File: src/rtl/pulse_stretcher.sv
// Turns single-cycle request pulses into fixed-length high levels, each
// followed by a low gap; requests arriving mid-pulse wait in a saturating counter.
module pulse_stretcher #(
   parameter int DIV        = 50000,
   parameter int HIGH_TICKS = 100,
   parameter int GAP_TICKS  = 50,
   parameter int PEND_W     = 3
) (
   input  logic              CLK,
   input  logic              RESET,
   input  logic              PULSO,
   output logic              SALIDA,
   output logic              BUSY,
   output logic [PEND_W-1:0] PEND,
   output logic              DROP
);

   localparam int DIV_W  = (DIV > 2) ? $clog2(DIV) : 1;
   localparam int TMAX   = (HIGH_TICKS > GAP_TICKS) ? HIGH_TICKS : GAP_TICKS;
   localparam int TCNT_W = $clog2(TMAX + 1);

   localparam logic [DIV_W-1:0]  DIV_LAST  = DIV_W'(DIV - 1);
   localparam logic [TCNT_W-1:0] HIGH_LAST = TCNT_W'(HIGH_TICKS - 1);
   localparam logic [TCNT_W-1:0] GAP_LAST  = TCNT_W'(GAP_TICKS - 1);
   localparam logic [PEND_W-1:0] PEND_MAX  = {PEND_W{1'b1}};

   typedef enum logic [1:0] {
      IDLE = 2'd0,
      HIGH = 2'd1,
      GAP  = 2'd2
   } state_t;

   state_t              state_q, state_d;
   logic [DIV_W-1:0]    div_q, div_d;
   logic [TCNT_W-1:0]   tcnt_q, tcnt_d;
   logic [PEND_W-1:0]   pend_q, pend_d;
   logic                salida_q;
   logic                drop_q, drop_d;
   logic                tick;
   logic                dec;

   // Returns {drop, next_count}; simultaneous inc and dec cancel out.
   function automatic logic [PEND_W:0] pend_sat(input logic [PEND_W-1:0] p,
                                                input logic inc,
                                                input logic dn);
      logic [PEND_W:0] r;
      r = {1'b0, p};
      if (inc && !dn) begin
         if (p == PEND_MAX) r = {1'b1, p};
         else               r = {1'b0, p + 1'b1};
      end else if (dn && !inc) begin
         r = {1'b0, p - 1'b1};
      end
      return r;
   endfunction

   always_comb begin
      state_d = state_q;
      div_d   = div_q;
      tcnt_d  = tcnt_q;
      dec     = 1'b0;
      tick    = (div_q == DIV_LAST);
      case (state_q)
         IDLE: begin
            div_d  = '0;
            tcnt_d = '0;
            if (pend_q != '0) begin
               state_d = HIGH;
               dec     = 1'b1;
            end
         end
         HIGH: begin
            div_d = tick ? '0 : div_q + 1'b1;
            if (tick) begin
               if (tcnt_q == HIGH_LAST) begin
                  state_d = GAP;
                  tcnt_d  = '0;
               end else begin
                  tcnt_d = tcnt_q + 1'b1;
               end
            end
         end
         GAP: begin
            div_d = tick ? '0 : div_q + 1'b1;
            if (tick) begin
               if (tcnt_q == GAP_LAST) begin
                  state_d = IDLE;
                  tcnt_d  = '0;
               end else begin
                  tcnt_d = tcnt_q + 1'b1;
               end
            end
         end
         default: begin
            state_d = IDLE;
            div_d   = '0;
            tcnt_d  = '0;
         end
      endcase
      {drop_d, pend_d} = pend_sat(pend_q, PULSO, dec);
   end

   // Output level is registered from the next state so it tracks HIGH exactly.
   always_ff @(posedge CLK or negedge RESET) begin
      if (!RESET) begin
         state_q  <= IDLE;
         div_q    <= '0;
         tcnt_q   <= '0;
         pend_q   <= '0;
         salida_q <= 1'b0;
         drop_q   <= 1'b0;
      end else begin
         state_q  <= state_d;
         div_q    <= div_d;
         tcnt_q   <= tcnt_d;
         pend_q   <= pend_d;
         salida_q <= (state_d == HIGH);
         drop_q   <= drop_d;
      end
   end

   assign SALIDA = salida_q;
   assign PEND   = pend_q;
   assign DROP   = drop_q;
   assign BUSY   = (state_q != IDLE) || (pend_q != '0);

endmodule

File: config.mk
export PLATFORM = ihp-sg13g2
export DESIGN_NAME = pulse_stretcher
export DESIGN_NICKNAME = d
export VERILOG_FILES = /design/src/rtl/pulse_stretcher.sv
export SDC_FILE = /design/constraint.sdc
export NUM_CORES = 1
export LEC_CHECK = 0
export ABC_CLOCK_PERIOD_IN_PS = 1500
export BUFFER_PORTS_ARGS = -buffer_cell sg13g2_buf_4
export CAP_MARGIN = 10
export CORE_UTILIZATION = 59
export DETAILED_ROUTE_END_ITERATION = 12
export PLACE_DENSITY = 0.85
export SYNTH_ARGS = -nofsm -noshare
export SYNTH_HDL_FRONTEND = slang
export SYNTH_SLANG_ARGS = --single-unit
File: constraint.sdc
create_clock -name CLK -period 1.5 [get_ports CLK]
set_clock_uncertainty 0.15 [all_clocks]
set_input_delay 0.075 -clock CLK [delete_from_list [all_inputs] [get_ports CLK]]
set_output_delay 0.075 -clock CLK [all_outputs]
set_load 0.03 [all_outputs]
==> results.md <==
- CTS max path bufs: 2
- R2r endpoint: div_q[15]$_DFF_PN0_
- Worst R2R Start: div_q[4]$_DFF_PN0_
- Pwr Total: 1.98 mW
- RSZ-0062 raised after global routing: no
- I/O Pins: 9
- H-tree depth: 3
- Worst-Skew Late Latency: between 0.2 and 0.25 ns
- Via density: 6.25
- DP Area: 3010 µm²
- Fin crit share: about 93%
- Most frequent cells in the layout: dfrbpq_1 (29), nor2_1 (28), buf_1 (13)
- Tap Cells: 0
- Initial antenna violation count: 0
- CTS tree: done
- Max Fclk: 719 MHz
- Fin util: 71.7%
- Leakage: 97.3 nW
- Area of the multi-input gates: 1360 µm²
- Gpl congestion: 0.451
- Critical-path top delay cell: nor4_2
- Warnings, synthesis: 1
- CP startpoint kind: register
- Final WL: 4460 µm
- First-pass GRT wire length: 7500 µm
- Gr ovfl total: 0
- # diodes: 0
- Die W: 104 µm
- Share of post-route cells with drive strength above 1: 11.4%
- Hold Crit Start: div_q[0]$_DFF_PN0_
- Die Y: 104 µm
- Layout Cells excl Fill: 202
- Clock-pin slew on the worst setup and hold paths: about 0.050 ns
- Hold Crit Endpoint: div_q[0]$_DFF_PN0_
- Hold depth: 1
- Place WS: approximately 0.075 ns
- Leading post-synthesis cells by cell area: dfrbpq_1 (50%), nor2_1 (7.2%), xor2_1 (5.6%), nand4_1 (3.5%), a21o_1 (3.1%)
- CP max FO: 6
- Post-route minimum period: 1.39 ns
- Initial Util: 64.2%
- Vias in the first global route: 1307
- Synth-to-Final Area Change: 11.7%
- Core area: between 4000 and 5000 µm²
- Worst slew pin tran: ~0.32 ns
- Outcome: complete, no violations
- Metal2 wire length: 2590 µm
- Hpwl dp: 3340 µm
- Post-synthesis instance area: 2830 µm²
- Remaining DRCs: 0
- Worst min path class: reg -> reg
- Cells after DPL: roughly 190
- Slew margin rel.: 87.4%
- Final Instance Area: ~3200 µm²
- Remaining antenna violation count after routing: 0
- DR WL Metal4: about 64 µm
- Starting DRT DRC Count: 41
- Worst hold slack: approximately 0.18 ns
- Clock Sinks: 29
- Max rail drop VDD: just over 4 mV
- WP data arrival: 1.35 ns
- Max-fanout violation count: 0
- Routed via count: 1262
- CP max stage delay: between 0.2 and 0.3 ns
- Max_cap viols: 0
- Wire length per cell: 22.1 µm
- Root Driver: buf_2
- Fin worst setup slack: 0.110 ns
- Syn Area/Cell: 16.6 µm²
- Die area: around 11000 µm²
- #FFs+latches synth: 29
- Metal3 Wirelength: 1810 µm
- Synth Instances: 170
- TNS Setup: 0 ns
- Final hold vios: 0
- Mapped Nets: 173
- Critical path, cell by cell: buf_1 -> nand2_1 -> nor4_2 -> nand4_1 -> xor2_1 -> nor2_1
- Num CTS Buffers: 9
- R2r worst-path depth: 6
- Commonest non-fill, non-tap cell in the layout: dfrbpq_1
- CP Class: reg -> reg
- Max-slew violations: 0
- FILL cells: 187
- Tot GR Track Use: 6.32%
- Pwr dens: around 620 nW/µm²
- Flip-flop and latch area: 1420 µm²
- Cell taking the most area after synthesis: dfrbpq_1
- Share of the synthesized area in the top cell type: 50.2%
- Synth cell types: 25
- Setup crit end kind: register
- Reg2reg setup slack: 0.11 ns
- Largest net degree at the start of global routing: 9
- IO buf count: 8
- Seq/Total Area, Yosys: roughly 50%
- CP Data Required Time: 1.46 ns
- Setup Viol. Count Final: 0
- Final #Nets: 204
- First-pass DRT Iterations: 4
- # rows: 17
## registers in the layout, indices dropped and copies added (netlist names)
register  flops
tcnt_q        7
PEND          3
div_q        16
DROP          1
SALIDA        1
state_q       1
## cell families (layout without fill, tap and decap cells)
logic type / after synthesis / after routing / share of synthesized area [%]
and+or+nand+nor: 91 / 91 / 30.3
AOI/OAI and AO/OA: 24 / 24 / 8.78
xor gates and xnor gates: 17 / 17 / 8.72
buffers and inverters: 9 / 41 / 2.05
DFF: 29 / 29 / 50.2
## final cells by class
type                       count  area share [%]
clock buffer                   9            2.58
timing repair buffer          24            7.97
inverter                       5           0.861
clock inverter                 3           0.516
multi-input combinational    132            43.1
sequential                    29            44.9
## synth_stat cells, drive strengths merged
library cell,count
or3,1
and3,2
nor2b,8
nor2,28
xor2,11
nand3b,1
and2,5
a21o,7
or2,1
inv,5
dfrbpq,29
nor4,6
o21ai,8
a22oi,3
nor3,6
xnor2,6
nand2b,2
buf,4
nand4,9
nand2,11
and4,5
nand3,6
a21oi,6
## metal layers
metal	track usage [%]	part of all wire, %
Metal3	8.88	41
Metal5	0	0
Metal4	0	1.4
Metal2	17.5	58
## where the power goes
group	switching, mW	internal, mW
registers	0.0723	1.22
clock network	0.168	0.123
logic	0.217	0.176
total	0.458	1.52
## worst max-delay path: cells and delay by family, from the launching register on
family        cells  cell delay, ns
simple gates      4            0.66
flops             1            0.20
xor+xnor          1            0.14
buf+inv           1            0.13
## timing repair
action | 4_1_cts | 5_1_grt
hold buffers | 2 | 0
resized for setup | 0 | 2
setup endpoints to repair | 0 | 7
hold endpoints to repair | 6 | 0
setup buffers | 0 | 1
## how the worst max path moves through the flow
| stage | endpoint | startpoint |
|---|---|---|
| global placement | state_q[1]$_DFF_PN0_ | div_q[5]$_DFF_PN0_ |
| floorplan | state_q[1]$_DFF_PN0_ | div_q[4]$_DFF_PN0_ |
| finish | div_q[15]$_DFF_PN0_ | div_q[4]$_DFF_PN0_ |
| detailed placement | state_q[1]$_DFF_PN0_ | div_q[5]$_DFF_PN0_ |
| global route | state_q[1]$_DFF_PN0_ | div_q[0]$_DFF_PN0_ |
| CTS | state_q[1]$_DFF_PN0_ | div_q[5]$_DFF_PN0_ |
Note: power is estimated with default switching activity, not from simulation.
